<file path="src/rtl/nibble_pkg.sv">
`default_nettype none
// ============================================================================
// Module  : nibble_pkg
// Purpose : Shared types and default sizes for the nibble execute stage.
//           Holds the opcode encoding, the execute FSM state encoding and the
//           default DW / PCW / RAM_AW values used by the interface and RTL.
// Ports   : none (package)
// Revision: 1.0  initial release
// ============================================================================
package nibble_pkg;

  localparam int DW_DEF     = 8;  // data width
  localparam int PCW_DEF    = 4;  // program counter / decoded addr width
  localparam int RAM_AW_DEF = 5;  // RAM address width

  typedef enum logic [2:0] {
    OP_NOP   = 3'b000,
    OP_ADD   = 3'b001,
    OP_SUB   = 3'b010,
    OP_AND   = 3'b011,
    OP_LOAD  = 3'b100,
    OP_STORE = 3'b101,
    OP_JMP   = 3'b110,
    OP_JZ    = 3'b111
  } op_t;

  typedef enum logic [1:0] {
    S_IDLE     = 2'd0,
    S_EXEC     = 2'd1,
    S_MEM_WAIT = 2'd2,
    S_HALT     = 2'd3
  } exec_state_t;

  // Opcodes whose result comes from the ALU and updates acc and both flags.
  function automatic logic is_alu_op(input op_t o);
    return (o == OP_ADD) || (o == OP_SUB) || (o == OP_AND);
  endfunction

endpackage
`default_nettype wire

</file>
<file path="src/rtl/nibble_exec_if.sv">
`default_nettype none
// ============================================================================
// Module  : nibble_exec_if
// Purpose : Bundles the decoder handshake, PC register and RAM port signals
//           of the execute stage.
// Ports   : master - decoder/PC/RAM environment side
//           slave  - execute stage side
//   instr_valid/instr_ready  instruction handshake
//   op/x/y/addr/pc_cur       decoded fields and current PC
//   pc_next/pc_load          PC register update
//   ram_addr/ram_we/ram_wdata/ram_rdata  synchronous RAM port (1-cycle read)
// Revision: 1.0  initial release
// ============================================================================
interface nibble_exec_if
  import nibble_pkg::*;
#(
  parameter int DW     = DW_DEF,
  parameter int PCW    = PCW_DEF,
  parameter int RAM_AW = RAM_AW_DEF
);

  logic              instr_valid;
  logic              instr_ready;
  logic [2:0]        op;
  logic [DW-1:0]     x;
  logic [DW-1:0]     y;
  logic [PCW-1:0]    addr;
  logic [PCW-1:0]    pc_cur;
  logic [PCW-1:0]    pc_next;
  logic              pc_load;
  logic [RAM_AW-1:0] ram_addr;
  logic              ram_we;
  logic [DW-1:0]     ram_wdata;
  logic [DW-1:0]     ram_rdata;

  modport master (
    output instr_valid, op, x, y, addr, pc_cur, ram_rdata,
    input  instr_ready, pc_next, pc_load, ram_addr, ram_we, ram_wdata
  );

  modport slave (
    input  instr_valid, op, x, y, addr, pc_cur, ram_rdata,
    output instr_ready, pc_next, pc_load, ram_addr, ram_we, ram_wdata
  );

endinterface
`default_nettype wire

</file>
<file path="src/rtl/nibble_alu.sv">
`default_nettype none
// ============================================================================
// Module  : nibble_alu
// Purpose : Combinational ALU for ADD / SUB / AND. Other opcodes return a
//           zero result with carry clear; the caller ignores them.
// Ports   : op      in   opcode
//           x, y    in   operands (DW bits)
//           result  out  DW-bit result
//           carry   out  ADD carry-out / SUB borrow (x < y) / 0 for AND
//           zero    out  result == 0
// Revision: 1.0  initial release
// ============================================================================
module nibble_alu
  import nibble_pkg::*;
#(
  parameter int DW = DW_DEF
) (
  input  op_t           op,
  input  logic [DW-1:0] x,
  input  logic [DW-1:0] y,
  output logic [DW-1:0] result,
  output logic          carry,
  output logic          zero
);

  always_comb begin
    result = '0;
    carry  = 1'b0;
    case (op)
      OP_ADD: {carry, result} = {1'b0, x} + {1'b0, y};
      OP_SUB: begin
        result = x - y;
        carry  = (x < y);
      end
      OP_AND: result = x & y;
      default: begin
        result = '0;
        carry  = 1'b0;
      end
    endcase
  end

  assign zero = (result == '0);

endmodule
`default_nettype wire

</file>
<file path="src/rtl/nibble_exec.sv">
`default_nettype none
// ============================================================================
// Module  : nibble_exec
// Purpose : Execute/control stage behind the instruction decoder. Accepts one
//           decoded instruction in IDLE, executes it in EXEC (plus MEM_WAIT
//           for LOAD), owns the accumulator and Z/C flags, and drives the PC
//           register update and the synchronous RAM port. A JMP to its own
//           address parks the block in HALT until reset.
// Ports   : clock      in   rising-edge clock
//           reset      in   asynchronous active-high reset
//           bus        --   nibble_exec_if.slave (handshake, PC, RAM)
//           acc        out  accumulator
//           flag_z     out  zero flag
//           flag_c     out  carry/borrow flag
//           halt       out  sticky halt indicator
//           retire_cnt out  16-bit count of pc_load cycles
//                           (only with NIBBLE_EXEC_RETIRE_CNT_EN defined)
// Config  : NIBBLE_EXEC_RETIRE_CNT_EN - adds the retire counter port.
// Revision: 1.0  initial release
// ============================================================================
module nibble_exec
  import nibble_pkg::*;
#(
  parameter int DW     = DW_DEF,
  parameter int PCW    = PCW_DEF,
  parameter int RAM_AW = RAM_AW_DEF
) (
  input  logic          clock,
  input  logic          reset,
  nibble_exec_if.slave  bus,
  output logic [DW-1:0] acc,
  output logic          flag_z,
  output logic          flag_c,
  output logic          halt
`ifdef NIBBLE_EXEC_RETIRE_CNT_EN
  ,
  output logic [15:0]   retire_cnt
`endif
);

  exec_state_t       state;
  exec_state_t       state_next;

  // Fields captured on acceptance; EXEC works only from these.
  op_t               op_q;
  logic [DW-1:0]     x_q;
  logic [DW-1:0]     y_q;
  logic [PCW-1:0]    addr_q;
  logic [PCW-1:0]    pc_q;

  logic [PCW-1:0]    pc_inc;
  logic [RAM_AW-1:0] addr_ext;
  logic              accept;

  logic [DW-1:0]     alu_result;
  logic              alu_carry;
  logic              alu_zero;

  logic              instr_ready;
  logic              pc_load;
  logic [PCW-1:0]    pc_next;
  logic              ram_we;
  logic [RAM_AW-1:0] ram_addr;
  logic [DW-1:0]     ram_wdata;

  assign pc_inc   = pc_q + PCW'(1);   // wraps modulo 2^PCW
  assign addr_ext = RAM_AW'(addr_q);  // zero-extend decoded addr
  assign accept   = (state == S_IDLE) && bus.instr_valid;

  nibble_alu #(
    .DW(DW)
  ) u_alu (
    .op     (op_q),
    .x      (x_q),
    .y      (y_q),
    .result (alu_result),
    .carry  (alu_carry),
    .zero   (alu_zero)
  );

  // --------------------------------------------------------------------------
  // FSM state register
  // --------------------------------------------------------------------------
  always_ff @(posedge clock or posedge reset) begin
    if (reset) begin
      state <= S_IDLE;
    end else begin
      state <= state_next;
    end
  end

  // --------------------------------------------------------------------------
  // Next state and Moore outputs. Strobes and buses idle at zero so that a
  // reset in any state immediately drops ram_we / pc_load.
  // --------------------------------------------------------------------------
  always_comb begin
    state_next  = state;
    instr_ready = 1'b0;
    pc_load     = 1'b0;
    pc_next     = '0;
    ram_we      = 1'b0;
    ram_addr    = '0;
    ram_wdata   = '0;
    halt        = 1'b0;

    case (state)
      S_IDLE: begin
        instr_ready = 1'b1;
        if (bus.instr_valid) begin
          state_next = S_EXEC;
        end
      end

      S_EXEC: begin
        state_next = S_IDLE;
        case (op_q)
          OP_NOP, OP_ADD, OP_SUB, OP_AND: begin
            pc_load = 1'b1;
            pc_next = pc_inc;
          end
          OP_LOAD: begin
            // Address goes out now; data returns next cycle in MEM_WAIT.
            ram_addr   = addr_ext;
            state_next = S_MEM_WAIT;
          end
          OP_STORE: begin
            ram_we    = 1'b1;
            ram_addr  = addr_ext;
            ram_wdata = acc;
            pc_load   = 1'b1;
            pc_next   = pc_inc;
          end
          OP_JMP: begin
            // A jump to itself is the program's stop request.
            if (addr_q == pc_q) begin
              state_next = S_HALT;
            end else begin
              pc_load = 1'b1;
              pc_next = addr_q;
            end
          end
          OP_JZ: begin
            pc_load = 1'b1;
            pc_next = flag_z ? addr_q : pc_inc;
          end
          default: begin
            pc_load = 1'b1;
            pc_next = pc_inc;
          end
        endcase
      end

      S_MEM_WAIT: begin
        pc_load    = 1'b1;
        pc_next    = pc_inc;
        state_next = S_IDLE;
      end

      S_HALT: begin
        halt = 1'b1;
      end

      default: begin
        state_next = S_IDLE;
      end
    endcase
  end

  assign bus.instr_ready = instr_ready;
  assign bus.pc_load     = pc_load;
  assign bus.pc_next     = pc_next;
  assign bus.ram_we      = ram_we;
  assign bus.ram_addr    = ram_addr;
  assign bus.ram_wdata   = ram_wdata;

  // --------------------------------------------------------------------------
  // Instruction capture, accumulator and flags
  // --------------------------------------------------------------------------
  always_ff @(posedge clock or posedge reset) begin
    if (reset) begin
      op_q   <= OP_NOP;
      x_q    <= '0;
      y_q    <= '0;
      addr_q <= '0;
      pc_q   <= '0;
      acc    <= '0;
      flag_z <= 1'b0;
      flag_c <= 1'b0;
    end else begin
      if (accept) begin
        op_q   <= op_t'(bus.op);
        x_q    <= bus.x;
        y_q    <= bus.y;
        addr_q <= bus.addr;
        pc_q   <= bus.pc_cur;
      end

      if ((state == S_EXEC) && is_alu_op(op_q)) begin
        acc    <= alu_result;
        flag_c <= alu_carry;
        flag_z <= alu_zero;
      end

      // LOAD completion: carry is left untouched.
      if (state == S_MEM_WAIT) begin
        acc    <= bus.ram_rdata;
        flag_z <= (bus.ram_rdata == '0);
      end
    end
  end

`ifdef NIBBLE_EXEC_RETIRE_CNT_EN
  // Counts every PC update; entering HALT has no pc_load so is not counted.
  always_ff @(posedge clock or posedge reset) begin
    if (reset) begin
      retire_cnt <= '0;
    end else if (pc_load) begin
      retire_cnt <= retire_cnt + 16'd1;
    end
  end
`endif

endmodule
`default_nettype wire

</file>
<file path="src/flat_wrapper.sv">
// flat-port wrapper written by rule: the top's interface ports become plain ports
module nibble_exec_flat import nibble_pkg::*;
#(
  parameter int DW     = DW_DEF,
  parameter int PCW    = PCW_DEF,
  parameter int RAM_AW = RAM_AW_DEF
)
  (clock, reset, acc, flag_z, flag_c, halt, bus_instr_valid, bus_op, bus_x, bus_y, bus_addr, bus_pc_cur, bus_ram_rdata, bus_instr_ready, bus_pc_next, bus_pc_load, bus_ram_addr, bus_ram_we, bus_ram_wdata);
  nibble_exec_if #(.DW(DW), .PCW(PCW), .RAM_AW(RAM_AW)) bus_i ();
  input  logic clock;
  input  logic reset;
  output logic [DW-1:0] acc;
  output logic flag_z;
  output logic flag_c;
  output logic halt;
  input wire logic [$bits(bus_i.instr_valid)-1:0] bus_instr_valid;
  input wire logic [$bits(bus_i.op)-1:0] bus_op;
  input wire logic [$bits(bus_i.x)-1:0] bus_x;
  input wire logic [$bits(bus_i.y)-1:0] bus_y;
  input wire logic [$bits(bus_i.addr)-1:0] bus_addr;
  input wire logic [$bits(bus_i.pc_cur)-1:0] bus_pc_cur;
  input wire logic [$bits(bus_i.ram_rdata)-1:0] bus_ram_rdata;
  output wire logic [$bits(bus_i.instr_ready)-1:0] bus_instr_ready;
  output wire logic [$bits(bus_i.pc_next)-1:0] bus_pc_next;
  output wire logic [$bits(bus_i.pc_load)-1:0] bus_pc_load;
  output wire logic [$bits(bus_i.ram_addr)-1:0] bus_ram_addr;
  output wire logic [$bits(bus_i.ram_we)-1:0] bus_ram_we;
  output wire logic [$bits(bus_i.ram_wdata)-1:0] bus_ram_wdata;
  assign bus_i.instr_valid = bus_instr_valid;
  assign bus_i.op = bus_op;
  assign bus_i.x = bus_x;
  assign bus_i.y = bus_y;
  assign bus_i.addr = bus_addr;
  assign bus_i.pc_cur = bus_pc_cur;
  assign bus_i.ram_rdata = bus_ram_rdata;
  assign bus_instr_ready = bus_i.instr_ready;
  assign bus_pc_next = bus_i.pc_next;
  assign bus_pc_load = bus_i.pc_load;
  assign bus_ram_addr = bus_i.ram_addr;
  assign bus_ram_we = bus_i.ram_we;
  assign bus_ram_wdata = bus_i.ram_wdata;
  nibble_exec #(.DW(DW), .PCW(PCW), .RAM_AW(RAM_AW)) u_core (.clock(clock), .reset(reset), .bus(bus_i), .acc(acc), .flag_z(flag_z), .flag_c(flag_c), .halt(halt));
endmodule
</file>
<file path="config.mk">
export PLATFORM = ihp-sg13g2
export DESIGN_NAME = nibble_exec_flat
export DESIGN_NICKNAME = d
export VERILOG_FILES = /design/src/rtl/nibble_pkg.sv /design/src/rtl/nibble_exec_if.sv /design/src/rtl/nibble_alu.sv /design/src/rtl/nibble_exec.sv /design/src/flat_wrapper.sv
export SDC_FILE = /design/constraint.sdc
export NUM_CORES = 1
export LEC_CHECK = 0
export BUFFER_PORTS_ARGS = -buffer_cell sg13g2_buf_2
export CAP_MARGIN = 20
export CORE_MARGIN = 24
export CORE_UTILIZATION = 35
export DETAILED_ROUTE_END_ITERATION = 8
export PLACE_DENSITY = 0.62
export SLEW_MARGIN = 0
export SYNTH_ARGS = -nofsm -noshare
export SYNTH_HDL_FRONTEND = slang
export SYNTH_SLANG_ARGS = --single-unit
</file>
<file path="constraint.sdc">
create_clock -name clock -period 3.5 [get_ports clock]
set_input_delay 0.7 -clock clock [delete_from_list [all_inputs] [get_ports clock]]
set_output_delay 0.7 -clock clock [all_outputs]
set_load 0.05 [all_outputs]
</file>
<file path="ihp-sg13g2_excerpts/config.mk">
# From ihp-sg13g2/config.mk (excerpt)
# The design's config.mk overrides what is set with ?=.
export DONT_USE_CELLS += \
sg13g2_lgcp_1 \
sg13g2_sighold \
sg13g2_slgcp_1 \
sg13g2_dfrbp_2
export IO_PLACER_V ?= Metal2
export IO_PLACER_H ?= Metal3
export CORE_MARGIN ?= 17.5
export PLACE_DENSITY ?= 0.65
export MIN_ROUTING_LAYER    ?= Metal2
export MAX_ROUTING_LAYER    ?= Metal5
</file>
<file path="ihp-sg13g2_excerpts/tech.lef">
# From ihp-sg13g2/lef/sg13g2_tech.lef (excerpt)
LAYER Metal2
  TYPE ROUTING ;
  DIRECTION VERTICAL ;
  PITCH 0.48 ;
  WIDTH 0.20 ;
END Metal2
LAYER Metal3
  TYPE ROUTING ;
  DIRECTION HORIZONTAL ;
  PITCH 0.42 ;
  WIDTH 0.20 ;
END Metal3
LAYER Metal4
  TYPE ROUTING ;
  DIRECTION VERTICAL ;
  PITCH 0.48 ;
  WIDTH 0.20 ;
END Metal4
LAYER Metal5
  TYPE ROUTING ;
  DIRECTION HORIZONTAL ;
  PITCH 0.42 ;
  WIDTH 0.20 ;
END Metal5
# From ihp-sg13g2/lef/sg13g2_stdcell.lef (excerpt)
SITE CoreSite
  CLASS CORE ;
  SIZE 0.48 BY 3.78 ;
END CoreSite
</file>
<file path="ihp-sg13g2_excerpts/setRC.tcl">
# From ihp-sg13g2/setRC.tcl (excerpt)
# Resistance in kohm and capacitance in pF, per um of wire. Final timing uses extracted values instead.
set_layer_rc -layer Metal2 -resistance 2.53519E-03 -capacitance 1.69121E-04
set_layer_rc -layer Metal3 -resistance 1.54329E-03 -capacitance 1.82832E-04
set_layer_rc -layer Metal4 -resistance 6.31424E-04 -capacitance 1.66454E-04
set_layer_rc -layer Metal5 -resistance 6.84051E-04 -capacitance 8.57431E-05
set_wire_rc -signal -resistance 2.07259E-03 -capacitance 1.73072E-04
set_wire_rc -clock -resistance 2.48603E-03 -capacitance 1.44812E-04
</file>
<file path="ihp-sg13g2_excerpts/cells.lib">
/* Parts of the Liberty data used for synthesis and timing (excerpt, values as in the source). It
   holds, for a selection of cell families, the type with the most total area after synthesis of the
   first run. It also covers part of the worst setup path after synthesis of the first run. Delay
   tables are given for some arcs of that path, cut to the rows and columns near its slews and
   loads. The other tables are samples, cut to their first index points. Everything else is left
   out. */
/* ihp-sg13g2/lib/sg13g2_stdcell_typ_1p20V_25C.lib */
library (sg13g2_stdcell_typ_1p20V_25C) {
  delay_model : table_lookup;
  capacitive_load_unit (1,pf);
  leakage_power_unit : "1pW";
  time_unit : "1ns";
  voltage_unit : "1V";
  nom_temperature : 25;
  nom_voltage : 1.2;
  operating_conditions (sg13g2_stdcell_typ_1p20V_25C) {
    process : 1;
    temperature : 25;
    voltage : 1.2;
  }
  power_lut_template (POWER_7x7ds1) {
    variable_1 : input_transition_time;
    variable_2 : total_output_net_capacitance;
  }
  lu_table_template (TIMING_DELAY_7x7ds1) {
    variable_1 : input_net_transition;
    variable_2 : total_output_net_capacitance;
  }
  power_lut_template (passive_POWER_7x1ds1) {
    variable_1 : input_transition_time;
  }
  cell (sg13g2_and2_1) {
    area : 9.072;
    pin (X) {
      direction : "output";
      function : "(A*B)";
      max_capacitance : 0.3;
      timing () {
        related_pin : "B";
        timing_sense : positive_unate;
        timing_type : combinational;
        cell_rise (TIMING_DELAY_7x7ds1) {
          index_1 ("0.0966, 0.174, 0.3294, 0.6408");
          index_2 ("0.001, 0.0234, 0.039, 0.0648");
          values ( \
            "0.101782, 0.171414, 0.21506, 0.286705", \
            "0.12286, 0.19369, 0.237393, 0.309169", \
            "0.153264, 0.226618, 0.270243, 0.341977", \
            "0.194895, 0.275986, 0.319144, 0.390797" \
          );
        }
      }
    }
    pin (A) {
      direction : "input";
      capacitance : 0.00254256;
      rise_capacitance : 0.00254437;
      fall_capacitance : 0.00254074;
    }
    pin (B) {
      direction : "input";
      capacitance : 0.00253612;
      rise_capacitance : 0.0025895;
      fall_capacitance : 0.00248274;
    }
  }
  cell (sg13g2_dfrbpq_1) {
    area : 48.9888;
    cell_leakage_power : 510.516;
    pin (Q) {
      direction : "output";
      function : "IQ";
      max_capacitance : 0.3;
      timing () {
        related_pin : "CLK";
        timing_sense : non_unate;
        timing_type : rising_edge;
        cell_fall (TIMING_DELAY_7x7ds1) {
          index_1 ("0.0186, 0.0966");
          index_2 ("0.001, 0.0234");
          values ( \
            "0.154285, 0.209118", \
            "0.191894, 0.246853" \
          );
        }
      }
    }
    pin (CLK) {
      direction : "input";
      capacitance : 0.00276968;
      rise_capacitance : 0.00296935;
      fall_capacitance : 0.00253673;
      internal_power () {
        rise_power (passive_POWER_7x1ds1) {
          index_1 ("0.0186, 0.0966");
          values ( \
            "0.0110468, 0.0106605" \
          );
        }
      }
    }
    pin (D) {
      direction : "input";
      capacitance : 0.00141962;
      rise_capacitance : 0.00140953;
      fall_capacitance : 0.00142972;
    }
    pin (RESET_B) {
      direction : "input";
      capacitance : 0.00508666;
      rise_capacitance : 0.00509659;
      fall_capacitance : 0.00507838;
    }
    ff (IQ,IQN) {
      clear : "RESET_B'";
      clocked_on : "CLK";
      next_state : "D";
    }
  }
  cell (sg13g2_inv_1) {
    area : 5.4432;
    pin (Y) {
      direction : "output";
      function : "!(A)";
      max_capacitance : 0.3;
      timing () {
        related_pin : "A";
        timing_sense : negative_unate;
        timing_type : combinational;
        cell_rise (TIMING_DELAY_7x7ds1) {
          index_1 ("0.0186, 0.0966");
          index_2 ("0.001, 0.0234");
          values ( \
            "0.0205647, 0.0848969", \
            "0.0398334, 0.127379" \
          );
        }
      }
    }
    pin (A) {
      direction : "input";
      capacitance : 0.00286745;
      rise_capacitance : 0.0029192;
      fall_capacitance : 0.00281571;
    }
  }
  cell (sg13g2_mux2_1) {
    area : 18.144;
    cell_leakage_power : 246.339;
    pin (X) {
      direction : "output";
      function : "(!S*A0)+(S*A1)";
      max_capacitance : 0.3;
      internal_power () {
        related_pin : "S";
        rise_power (POWER_7x7ds1) {
          index_1 ("0.0186, 0.0966, 0.174");
          index_2 ("0.001, 0.0234, 0.039");
          values ( \
            "0.00907677, 0.00945737, 0.00948487", \
            "0.00898543, 0.00934673, 0.00940513", \
            "0.00895423, 0.00924473, 0.00930633" \
          );
        }
      }
    }
    pin (A0) {
      direction : "input";
      capacitance : 0.00278055;
      rise_capacitance : 0.00282301;
      fall_capacitance : 0.00273808;
    }
    pin (A1) {
      direction : "input";
      capacitance : 0.00288461;
      rise_capacitance : 0.0029269;
      fall_capacitance : 0.00284232;
    }
    pin (S) {
      direction : "input";
      capacitance : 0.00505031;
      rise_capacitance : 0.00509659;
      fall_capacitance : 0.00500403;
    }
  }
  cell (sg13g2_nand2_1) {
    area : 7.2576;
    cell_leakage_power : 81.2456;
    pin (Y) {
      direction : "output";
      function : "!(A*B)";
      max_capacitance : 0.3;
      timing () {
        related_pin : "B";
        timing_sense : negative_unate;
        timing_type : combinational;
        cell_fall (TIMING_DELAY_7x7ds1) {
          index_1 ("0.0186, 0.0966, 0.174");
          index_2 ("0.001, 0.0234, 0.039");
          values ( \
            "0.0350609, 0.128175, 0.191859", \
            "0.0596944, 0.16506, 0.229528", \
            "0.0739712, 0.196359, 0.264002" \
          );
        }
      }
    }
    pin (A) {
      direction : "input";
      capacitance : 0.00288593;
      rise_capacitance : 0.00292764;
      fall_capacitance : 0.00284422;
    }
    pin (B) {
      direction : "input";
      capacitance : 0.00297812;
      rise_capacitance : 0.00309603;
      fall_capacitance : 0.0028602;
    }
  }
  cell (sg13g2_nor3_1) {
    area : 9.072;
    pin (Y) {
      direction : "output";
      function : "!(A+B+C)";
      max_capacitance : 0.3;
      timing () {
        related_pin : "C";
        timing_sense : negative_unate;
        timing_type : combinational;
        cell_rise (TIMING_DELAY_7x7ds1) {
          index_1 ("0.0186, 0.0966, 0.174, 0.3294");
          index_2 ("0.001, 0.0234");
          values ( \
            "0.05497, 0.255903", \
            "0.079928, 0.28532", \
            "0.0963977, 0.315647", \
            "0.11943, 0.375461" \
          );
        }
      }
    }
    pin (A) {
      direction : "input";
      capacitance : 0.00301098;
      rise_capacitance : 0.00297013;
      fall_capacitance : 0.00305182;
    }
    pin (B) {
      direction : "input";
      capacitance : 0.00302226;
      rise_capacitance : 0.00301265;
      fall_capacitance : 0.00303188;
    }
    pin (C) {
      direction : "input";
      capacitance : 0.00289876;
      rise_capacitance : 0.00297618;
      fall_capacitance : 0.00282134;
    }
  }
}
</file>
# Cells and area after synthesis of the first run, for the excerpt's cell types
# synth_cell_usage
lib_cell	count	total_area_um2
dfrbpq_1	39	1910.6
mux2_1	28	508.0
nand2_1	34	246.8
and2_1	21	190.5
nor3_1	10	90.7
inv_1	7	38.1
types not in the excerpt (24)	183	1933.7
total	322	4918.4

# Worst setup path after synthesis of the first run, arc by arc
# No wires, ideal clock.
# synth_path_start
path_type	register to output
launch_clk_at_ns	0.0000
# synth_arcs
lib_cell	arc	edge_in_out	input_slew_ns	load_pF	arc_delay_ns	out_arrival_ns
dfrbpq_1	CLK -> Q	rise -> fall	0.0000	0.0114	0.1708	0.1708
inv_1	A -> Y	fall -> rise	0.0444	0.0091	0.0529	0.2237
nand2_1	B -> Y	rise -> fall	0.0491	0.0203	0.1288	0.3526
nor3_1	C -> Y	fall -> rise	0.1292	0.0130	0.1995	0.5521
and2_1	B -> X	rise -> rise	0.2074	0.0023	0.1335	0.6856
buf_1	A -> X	rise -> rise	0.0287	0.0707	0.2516	0.9372
and2_1	B -> X	rise -> rise	0.2947	0.0500	0.2935	1.2307
# synth_path_end
t_arrival_ns	1.2307
t_required_ns	2.8000
setup_slack_ns	1.5693

==> summary.txt, run 1 <==
Layout
  – Non-Filler Instances: between 400 and 500
  – Most frequent cells in the layout: buf_2 (67), dfrbpq_1 (39), nand2_1 (34), mux2_1 (28), nor2_1 (23)
  – Area of the multi-input gates: about 0.0028 sq mm
  – Commonest non-fill, non-tap cell in the layout: buf_2
  – Share of post-route cells with drive strength above 1: roughly 20%
  – Sequential Area: around 0.0019 sq mm
  – Fill count: about 850
  – Nets: roughly 440
  – Area Growth Syn to Fin: 14.8%
  – Inserted Diodes: 0

Job
  – Total of max-cap violations: 0

Detailed routing
  – Drt via density: about 6.2
  – Drt total wl: 10800 um
  – Metal4 wire len: roughly 290 um
  – Via count: 2494
  – Residual DRC: 0
  – Metal2 wire length: between 5000 and 6000 um
  – Number of iterations in the first detailed-routing pass: 4
  – DR iter-0 viols: 112
  – WL Metal3: approximately 5300 um
  – Wire length per cell: 26.8 um
  – Antenna-violating nets left: 0

Setup path
  – Top delay family on crit path: simple AND/OR/NAND/NOR gates
  – R2r startpoint: u_core.x_q[1]
  – Setup crit end kind: output port
  – Type of origin of the critical path: register
  – Cell Chain, Critical Path: inv_1 -> nand2_1 -> nor3_1 -> and2_1 -> buf_1 -> and2_1 -> buf_2
  – Slowest-stage cell, CP: nor3_1
  – Slowest Stage Delay on Critical Path: roughly 300 ps
  – R2R setup slack: ~1700 ps
  – Arrival time at the worst endpoint: around 1600 ps
  – R2r endpoint: u_core.flag_z
  – Crit. Startpoint: u_core.state[1]
  – Crit path max fanout: 8
  – Critical path class: reg2out
  – Crit path buf inv count: 3
  – Crit path required time: 2800 ps
  – CP dominant cell by count: and2_1
  – R2r worst-path depth: 8

Clock network
  – H-tree levels: 3
  – Post-CTS setup buffers: 0
  – CTS tree: done
  – CTS Buffer Depth: 2
  – Post-CTS Hold Buffers: 0
  – CTS Sinks: 39
  – Root Driver: buf_4
  – Clock Latency Late Sink: about 230 ps
  – Number of CTS-inserted buffers: 9
  – Worst-path clk slew: ~40 ps
  – Post-CTS resize count: 0

Timing
  – Fmax: between 400 and 500 MHz
  – Minimum clock period: roughly 2200 ps
  – Fin. max-slew vios: 0
  – Final hold vios: 0
  – RSZ-0062 raised after global routing: no
  – Crit share post-route: around 64%
  – TNS Setup: 0 ps
  – Final Setup Violations: 0
  – Pins over their fanout limit: 0
  – Slew Limit Headroom: between 80% and 90%
  – Worst clock skew: between 7 and 8 ps
  – Worst Tran Pin Value: about 360 ps

Yosys
  – Seq/Total Area, Yosys: between 30% and 40%
  – Cell count after synthesis: around 320
  – Yosys warnings: 1
  – Top cell type by total area after synthesis: dfrbpq_1
  – FF+latch count, synth: 39
  – Main flop type after synthesis: dfrbpq_1
  – Syn nets: 360
  – Cell area after synthesis: a little under 0.005 sq mm
  – Library cells used by synthesis: 30
  – Largest cells by area after synthesis: dfrbpq_1 (39%), mux2_1 (10%), nand2_1 (5.0%)
  – Syn_area_per_cell: ~15 sq um
  – Top cell type's share of synthesized area: just under 40%

Placement
  – Final GP Congestion: approximately 0.55
  – Placed Cells: 393
  – HPWL Detailed: 8930 um
  – IO buf count: 67

Hold path
  – Hold Path Origin: u_core.flag_c
  – Worst Hold Class: reg2reg
  – WHS Path Cells: 2
  – Hold endpoint: u_core.flag_c

Floorplan
  – Tap cell count: 0
  – Core area: 0.0134 sq mm
  – Ports: 69
  – Die width: between 150 and 200 um
  – Initial Util: around 37%
  – Chip Height: around 170 um
  – Die area: 0.0277 sq mm
  – # rows: 30

Global route
  – Vias in the first global route: between 2000 and 3000
  – Initial antenna violation count: 0
  – Largest net degree at the start of global routing: 9
  – Gr usage total: under 10%
  – First-pass GRT wire length: approximately 17000 um
  – Total gr overflow: 0

Power
  – Pwr dens: around 480 mW/mm^2
  – VDD IR-drop max: between 6 and 7 mV
  – Leakage: a little over 500 nW

Status
  – Run status: complete, no violations
## Yosys cell counts (11+ instances only)
cell type / number
a22oi_1: 11
xnor2_1: 13
mux2_1: 28
and2_1: 21
nor2_1: 23
nand3_1: 13
nand2b_1: 13
o21ai_1: 22
dfrbpq_1: 39
nand2_1: 34
buf_1: 12
## power by group
part | total (mW) | switching (mW) | internal (mW)
clock network | 0.195 | 0.0993 | 0.0950
registers | 1.06 | 0.166 | 0.899
logic | 1.44 | 0.843 | 0.594
## flip-flops by register name (all words and copies together), names as in the netlist, 2 cells and up
register,count
u_core.addr_q,4
u_core.y_q,8
u_core.acc,8
u_core.op_q,3
u_core.state,2
u_core.x_q,8
u_core.pc_q,4
## through the flow
| step | util [%] | total power [mW] | setup WS, ps | instance area [sq um] | hold WS [ps] |
|---|---|---|---|---|---|
| finish | 42.2 | 2.70 | 1250 | 5640 | 331 |
| global route | 42.2 | 2.90 | 1040 | 5640 | 359 |
| CTS | 42.2 | 2.71 | 1240 | 5640 | 334 |
| detailed placement | 41.1 | 2.51 | 1500 | 5510 | 320 |
| global placement | 41.1 | 2.48 | 1580 | 5510 | 314 |
| floorplan | - | 2.18 | 1570 | 4920 | 303 |
## routing by layer
layer | share of wire (%) | GRT usage, %
Metal3 | 49 | 9.28
Metal2 | 49 | 12.6
Metal4 | 2.6 | 0
Metal5 | 0 | 0
## area by class of cell
class,instances,area share [%]
clock buffers,9,2.31
clock inverters,1,0.0964
inverters,7,0.675
multi-input cells,259,49.6
flip-flops and latches,39,33.8
tie cells,1,0.129
repair buffers,87,13.3
## tightest hold or removal path, delay by kind of cell, from the launching register on
family	cells	cell delay [ps]
simple gates	2	120
flops	1	180
## cells by family (layout without fill, tap and decap cells)
family | count (synthesis) | after routing | synth area share [%]
simple gates | 153 | 153 | 28.0
buf+inv | 23 | 104 | 4.09
mux | 28 | 28 | 10.3
other cells | 1 | 1 | 0.148
flops | 39 | 39 | 38.8
xor+xnor | 23 | 23 | 6.79
compound gates | 55 | 55 | 11.8
## worst max-delay path by stage
stage	to	slack (ps)	cells past startpoint
final	bus_ram_wdata[5]	1250	7
after global routing	bus_ram_wdata[6]	1040	7
after CTS	bus_ram_wdata[4]	1240	7
after detailed placement	bus_ram_wdata[4]	1500	7
after global placement	bus_ram_wdata[4]	1580	7
after floorplan	bus_ram_wdata[0]	1570	6
No activity file was read; power rests on OpenSTA's default activity.
==> inputs of run 2 (changes only) <==
--- a/config.mk
+++ b/config.mk
@@ -5,12 +5,13 @@
 export SDC_FILE = /design/constraint.sdc
 export NUM_CORES = 1
 export LEC_CHECK = 0
+export ABC_AREA = 1
 export BUFFER_PORTS_ARGS = -buffer_cell sg13g2_buf_2
 export CAP_MARGIN = 20
 export CORE_MARGIN = 24
 export CORE_UTILIZATION = 35
 export DETAILED_ROUTE_END_ITERATION = 8
-export PLACE_DENSITY = 0.62
+export PLACE_DENSITY = 0.65
 export SLEW_MARGIN = 0
 export SYNTH_ARGS = -nofsm -noshare
 export SYNTH_HDL_FRONTEND = slang
==> constraint.sdc (replaced) <==
create_clock -name clock -period 1.9 [get_ports clock]
set_input_delay 0.38 -clock clock [delete_from_list [all_inputs] [get_ports clock]]
set_output_delay 0.38 -clock clock [all_outputs]
set_load 0.05 [all_outputs]
==> summary.txt, run 2 <==
Yosys
  – Syn nets: 366 (+1.7%)
  – Library cells used by synthesis: 28 (-6.7%)
  – Top-count cell post-synth: inv_1
  – Cell area after synthesis: 0.00449 sq mm (-8.7%)
  – Main flop type after synthesis: dfrbpq_1
  – Yosys warnings: 1 (unchanged)
  – Syn_area_per_cell: 13.7 sq um (-10%)
  – Post-synth top cells: inv_1 (48), dfrbpq_1 (39), nand2_1 (36)
  – Cell count after synthesis: 328 (+1.9%)
  – Top cell type's share of synthesized area: 42.5% (+3.7 points)
  – Top cell type by total area after synthesis: dfrbpq_1
  – FF+latch count, synth: 39 (unchanged)
  – Seq/Total Area, Yosys: 42.5% (+3.7 points)
  – Largest cells by area after synthesis: dfrbpq_1 (43%), nand3_1 (6.5%), inv_1 (5.8%)

Timing
  – Worst clock skew: 6.71 ps (-0.704 ps)
  – TNS Setup: 0 ps (unchanged)
  – Fmax: roughly 580 MHz
  – Worst Tran Pin Value: 308 ps (-53.4 ps)
  – Minimum clock period: roughly 1700 ps
  – Fin. max-slew vios: 0 (unchanged)
  – Hold_ws: 303 ps (-28.9 ps)
  – Slew Limit Headroom: 87.7% (+2.1 points)
  – Final Setup Violations: 0 (unchanged)
  – Final hold vios: 0 (unchanged)
  – Post-route setup slack: 164 ps (-1090 ps)
  – Pins over their fanout limit: 0 (unchanged)
  – RSZ-0062 raised after global routing: yes
  – Crit share post-route: 91.3%

Global route
  – Gr usage total: 5.10% (-0.30 points)
  – Vias in the first global route: 2464 (-6.1%)
  – Initial antenna violation count: 0 (unchanged)
  – Total gr overflow: 0 (unchanged)
  – First-pass GRT wire length: 15100 um (-12%)
  – Largest net degree at the start of global routing: 9 (unchanged)

Placement
  – IO buf count: 67 (unchanged)
  – HPWL Detailed: 8010 um (-10%)
  – Placed Cells: 404 (+2.8%)
  – Placed cell areas: 0.00518 sq mm (-6.0%)
  – Final GP Congestion: 0.545 (-1.7%)
  – Dpl ws: 297 ps (-1210 ps)

Power
  – Leakage: 456 nW (-10%)
  – Pwr dens: 863 mW/mm^2 (+81%)
  – VDD IR-drop max: 18.2 mV (+160%)
  – Power Total: 4.61 mW (+71%)

Floorplan
  – Chip Height: 161 um (-3.2%)
  – Initial Util: 36.3% (-0.42 points)
  – Ports: 69 (unchanged)
  – Die width: 161 um (-3.2%)
  – # rows: 29 (-3.3%)
  – Die area: 0.0260 sq mm (-6.2%)
  – Core area: 0.0124 sq mm (-7.7%)
  – Tap cell count: 0 (unchanged)

Setup path
  – Top delay family on crit path: buffers and inverters
  – Slowest-stage cell, CP: dfrbpq_1
  – Arrival time at the worst endpoint: 1360 ps (-190 ps)
  – Cell Chain, Critical Path: inv_1 -> nor2_2 -> inv_1 -> nor2_1 -> a221oi_1 -> inv_1 -> nand3_1 -> o21ai_1 -> buf_4
  – Crit path buf inv count: 4 (+1)
  – CP dominant cell by count: inv_1
  – Type of origin of the critical path: register
  – Critical path class: reg2out
  – Crit path required time: 1520 ps (-1280 ps)
  – Slowest Stage Delay on Critical Path: 230 ps (-70 ps)
  – Setup crit end kind: output port
  – Crit path max fanout: 6 (-2)

Clock network
  – H-tree levels: 3 (unchanged)
  – Worst-path clk slew: 50 ps (about the same)
  – Root Driver: buf_4
  – CTS tree: done
  – CTS Buffer Depth: 2 (unchanged)
  – Clock Latency Late Sink: 230 ps (about the same)
  – CTS Sinks: 39 (unchanged)
  – Number of CTS-inserted buffers: 9 (unchanged)

Layout
  – Commonest non-fill, non-tap cell in the layout: buf_2
  – Share of post-route cells with drive strength above 1: 25.8% (+5.7 points)
  – Final Core Density: 43.2% (+1.0 points)
  – Non-Filler Instances: 415 (+3.0%)
  – Area Growth Syn to Fin: 18.9%
  – Biggest regs: u_core.acc x8, u_core.x_q x8, u_core.y_q x8
  – Fill count: 819 (-3.4%)
  – Nets: 454 (+2.7%)
  – Most frequent cells in the layout: buf_2 (65), inv_1 (48), dfrbpq_1 (39), nand2_1 (36), nor2_1 (34)
  – Inserted Diodes: 0 (unchanged)
  – Post-layout instance area: 0.00534 sq mm (-5.4%)

Hold path
  – Worst Hold Class: reg2reg

Detailed routing
  – Antenna-violating nets left: 0 (unchanged)
  – DR iter-0 viols: 119 (+6.3%)
  – Wire length per cell: 23.1 um (-14%)
  – Drt via density: 5.70 (-7.8%)
  – Residual DRC: 0 (unchanged)
  – Drt total wl: 9600 um (-11%)
  – Number of iterations in the first detailed-routing pass: 4 (unchanged)
  – Via count: 2367 (-5.1%)

Status
  – Run status: complete, no violations

Job
  – Total of max-cap violations: 0 (unchanged)
## run 2: cell types whose count changed in the layout (fill, tap and decap cells not counted), sizes merged, moves of 14 or more
cell,before,now
mux2,28,13
inv,8,51
and2,21,2
nand2,34,58
nor2,23,37
nand3,13,32
## run 2: timing repair
item                                    CTS  global route
resized for setup                         0             4
setup buffers                             0             1
endpoints found under the setup margin    0            12
hold buffers                              0             0
## run 2: worst min-delay path, cell delays in order, from the launching register on
cell and delay [ps]:
dfrbpq_1 180, inv_1 30, a22oi_1 50
## run 2: cell type report
type	count	area, sq um	area share, %
sequential	39	1910	35.8
inverter	50	281	5.27
clock inverter	1	5.44	0.102
timing repair buffer	83	751	14.1
multi-input combinational	232	2250	42.2
clock buffer	9	131	2.45
tie	1	7.26	0.136
## run 2: cells by family (layout without fill, tap and decap cells)
kind of cell	after synthesis	in the layout	share of synthesized area, %
AO/OA/AOI/OAI	51	51	11.1
XOR/XNOR	11	11	3.56
buffers and inverters	56	143	7.19
AND/OR/NAND/NOR	157	157	30.2
other	1	1	0.162
flip-flops	39	39	42.5
multiplexers	13	13	5.25
## run 2: layer usage
layer	wire length (um)	track usage (%)
Metal5	0	0
Metal4	198	0
Metal3	4570	8.45
Metal2	4830	12.4
## run 2: power breakdown
part	switching [mW]	total, mW	internal, mW
registers	0.227	1.86	1.64
clock network	0.186	0.361	0.175
logic	1.50	2.39	0.890
## run 2: final timing paths
path,from,to,slack (ps),cells after the start
setup / recovery,u_core.state[0],bus_pc_next[3],160,9
hold / removal,u_core.flag_c,u_core.flag_c,300,2
setup reg to reg,u_core.x_q[1],u_core.flag_z,310,17
hold reg to reg,u_core.flag_c,u_core.flag_c,300,2
max in group asynchronous,reset,u_core.acc[0],1030,4
min in group asynchronous,reset,u_core.x_q[6],500,2
==> inputs of run 3 (changes only) <==
--- a/config.mk
+++ b/config.mk
@@ -5,14 +5,12 @@
 export SDC_FILE = /design/constraint.sdc
 export NUM_CORES = 1
 export LEC_CHECK = 0
-export ABC_AREA = 1
 export BUFFER_PORTS_ARGS = -buffer_cell sg13g2_buf_2
 export CAP_MARGIN = 20
-export CORE_MARGIN = 24
 export CORE_UTILIZATION = 35
 export DETAILED_ROUTE_END_ITERATION = 8
 export PLACE_DENSITY = 0.65
-export SLEW_MARGIN = 0
+export SLEW_MARGIN = 25
 export SYNTH_ARGS = -nofsm -noshare
 export SYNTH_HDL_FRONTEND = slang
 export SYNTH_SLANG_ARGS = --single-unit
==> summary.txt, run 3 (synthesis gave the netlist of run 1 again) <==
Status
  – Run status: complete, no violations

Setup path
  – R2R setup slack: 210 ps (-100 ps)
  – Slowest-stage cell, CP: dfrbpq_1
  – Type of origin of the critical path: register
  – Critical path class: reg2out
  – Top delay family on crit path: simple AND/OR/NAND/NOR gates
  – Crit path max fanout: 8 (+2)
  – Setup crit end kind: output port
  – Crit path required time: 1520 ps (about the same)
  – CP dominant cell by count: and2_1
  – Arrival time at the worst endpoint: 1330 ps (-30 ps)
  – Crit path buf inv count: 3 (-1)
  – Slowest Stage Delay on Critical Path: 210 ps (-20 ps)
  – Cell Chain, Critical Path: inv_1 -> nand2_2 -> nor3_1 -> and2_1 -> buf_1 -> and2_1 -> buf_2

Detailed routing
  – Residual DRC: 0 (unchanged)
  – Drt via density: 6.19 (+8.5%)
  – Wire length per cell: 25.4 um (+10%)
  – Number of iterations in the first detailed-routing pass: 4 (unchanged)
  – Antenna-violating nets left: 0 (unchanged)
  – DR iter-0 viols: 165 (+39%)
  – Drt total wl: 10500 um (+9.8%)
  – Via count: 2563 (+8.3%)

Timing
  – Worst Tran Pin Value: 346 ps (+38.3 ps)
  – Crit share post-route: 90.0% (-1.3 points)
  – Pins over their fanout limit: 0 (unchanged)
  – Final hold vios: 0 (unchanged)
  – Fmax: 585 MHz (+1.5%)
  – Worst clock skew: 7.68 ps (+0.969 ps)
  – TNS Setup: 0 ps (unchanged)
  – Fin. max-slew vios: 0 (unchanged)
  – Final Setup Violations: 0 (unchanged)
  – Minimum clock period: 1710 ps (-25.3 ps)
  – Slew Limit Headroom: 86.2% (-1.5 points)

Power
  – VDD IR-drop max: 9.84 mV (-46%)
  – Leakage: 502 nW (+10%)
  – Pwr dens: 879 mW/mm^2 (+1.8%)
  – Power Total: 5.04 mW (+9.3%)

Global route
  – Largest net degree at the start of global routing: 9 (unchanged)
  – Initial antenna violation count: 0 (unchanged)
  – First-pass GRT wire length: 16600 um (+10%)
  – Gr usage total: 6.22% (+1.1 points)
  – Vias in the first global route: 2631 (+6.8%)
  – Total gr overflow: 0 (unchanged)

Clock network
  – Root Driver: buf_4
  – H-tree levels: 3 (unchanged)
  – CTS Buffer Depth: 2 (unchanged)
  – Clock Latency Late Sink: 230 ps (about the same)
  – Worst-path clk slew: 40 ps (about the same)
  – Post-CTS Hold Buffers: 0 (unchanged)
  – CTS Sinks: 39 (unchanged)
  – Number of CTS-inserted buffers: 9 (unchanged)
  – CTS tree: done

Floorplan
  – Tap cell count: 0 (unchanged)
  – Die width: 154 um (-4.8%)
  – Chip Height: 154 um (-4.8%)
  – Core area: 0.0134 sq mm (+8.3%)
  – Ports: 69 (unchanged)
  – Die area: 0.0236 sq mm (-9.3%)
  – # rows: 30 (+3.4%)
  – Initial Util: 36.7% (+0.42 points)

Placement
  – IO buf count: 67 (unchanged)
  – HPWL Detailed: 8730 um (+9.0%)
  – Final GP Congestion: 0.502 (-8.0%)

Layout
  – Area Growth Syn to Fin: 16.5%
  – Share of post-route cells with drive strength above 1: 20.3% (-5.5 points)
  – Biggest regs: u_core.acc x8, u_core.x_q x8, u_core.y_q x8
  – Nets: 453 (-0.22%)
  – Inserted Diodes: 0 (unchanged)
  – Commonest non-fill, non-tap cell in the layout: buf_2
  – Most frequent cells in the layout: buf_2 (69), dfrbpq_1 (39), nand2_1 (33), buf_1 (29), mux2_1 (28)
  – Fill count: 859 (+4.9%)

Hold path
  – Worst Hold Class: in2reg

Job
  – Total of max-cap violations: 0 (unchanged)
-- run 3: cell count changes in the layout (fill, tap and decap cells not counted), moves of 7 or more --
| cell | before | now |
|---|---|---|
| nand3_1 | 32 | 13 |
| and2_1 | 2 | 21 |
| xor2_1 | 3 | 10 |
| mux2_1 | 13 | 28 |
| nor2_1 | 34 | 23 |
| nand2_2 | 22 | 1 |
| inv_1 | 48 | 8 |
| nand4_1 | 1 | 10 |
| buf_1 | 15 | 29 |
| a21oi_1 | 19 | 9 |
-- run 3: final timing paths --
path,start,endpoint,depth (start not counted)
hold / removal,bus_ram_rdata[0],u_core.acc[0],3
hold reg to reg,u_core.acc[4],u_core.acc[4],2
setup reg to reg,u_core.x_q[2],u_core.flag_z,10
setup / recovery,u_core.state[1],bus_ram_wdata[5],7
max in group asynchronous,reset,u_core.x_q[4],4
min in group asynchronous,reset,u_core.flag_c,2
-- run 3: worst min-delay path, stage by stage --
cell and delay [ps]:
buf_2 60, nand2_1 30, o21ai_1 40
-- run 3: where the power goes --
part           total (mW)  internal [mW]  switching, mW
Combinational        2.69           1.13           1.56
Sequential           1.99           1.66          0.331
Clock               0.364          0.175          0.188
Total                5.04           2.96           2.08
-- run 3: through the flow --
step / worst slack [ps] / utilization (%) / instances / cell area (sq um) / hold slack [ps]
2_1_floorplan: 289 / - / 322 / 4920 / 303
3_3_place_gp: 250 / 41.6 / 401 / 5570 / 317
5_1_grt: -8.26 / 42.8 / 414 / 5730 / 298
4_1_cts: 110 / 42.6 / 411 / 5710 / 304
6_report: 190 / 42.8 / 414 / 5730 / 316
3_5_place_dp: 210 / 41.6 / 401 / 5570 / 324
-- run 3: layout make-up --
class	count	area, sq um	area share [%]
Multi-Input combinational cell	259	2800	48.9
Sequential cell	39	1910	33.3
Timing Repair Buffer	98	836	14.6
Clock buffer	9	131	2.28
Inverter	7	38.1	0.665
Tie cell	1	7.26	0.127
Clock inverter	1	5.44	0.0950
-- run 3: what timing repair did --
action                                  CTS  global route
setup buffers                             0             3
endpoints found under the setup margin    0             8
gates resized for setup                   0             1
-- run 3: routing by layer --
metal   track usage (%)  wire length [um]  vias up
Metal5                0                 0        -
Metal4           0.0194               319        0
Metal3             10.4              5000       64
Metal2             15.0              5220     1152
Metal1                -                 -     1347
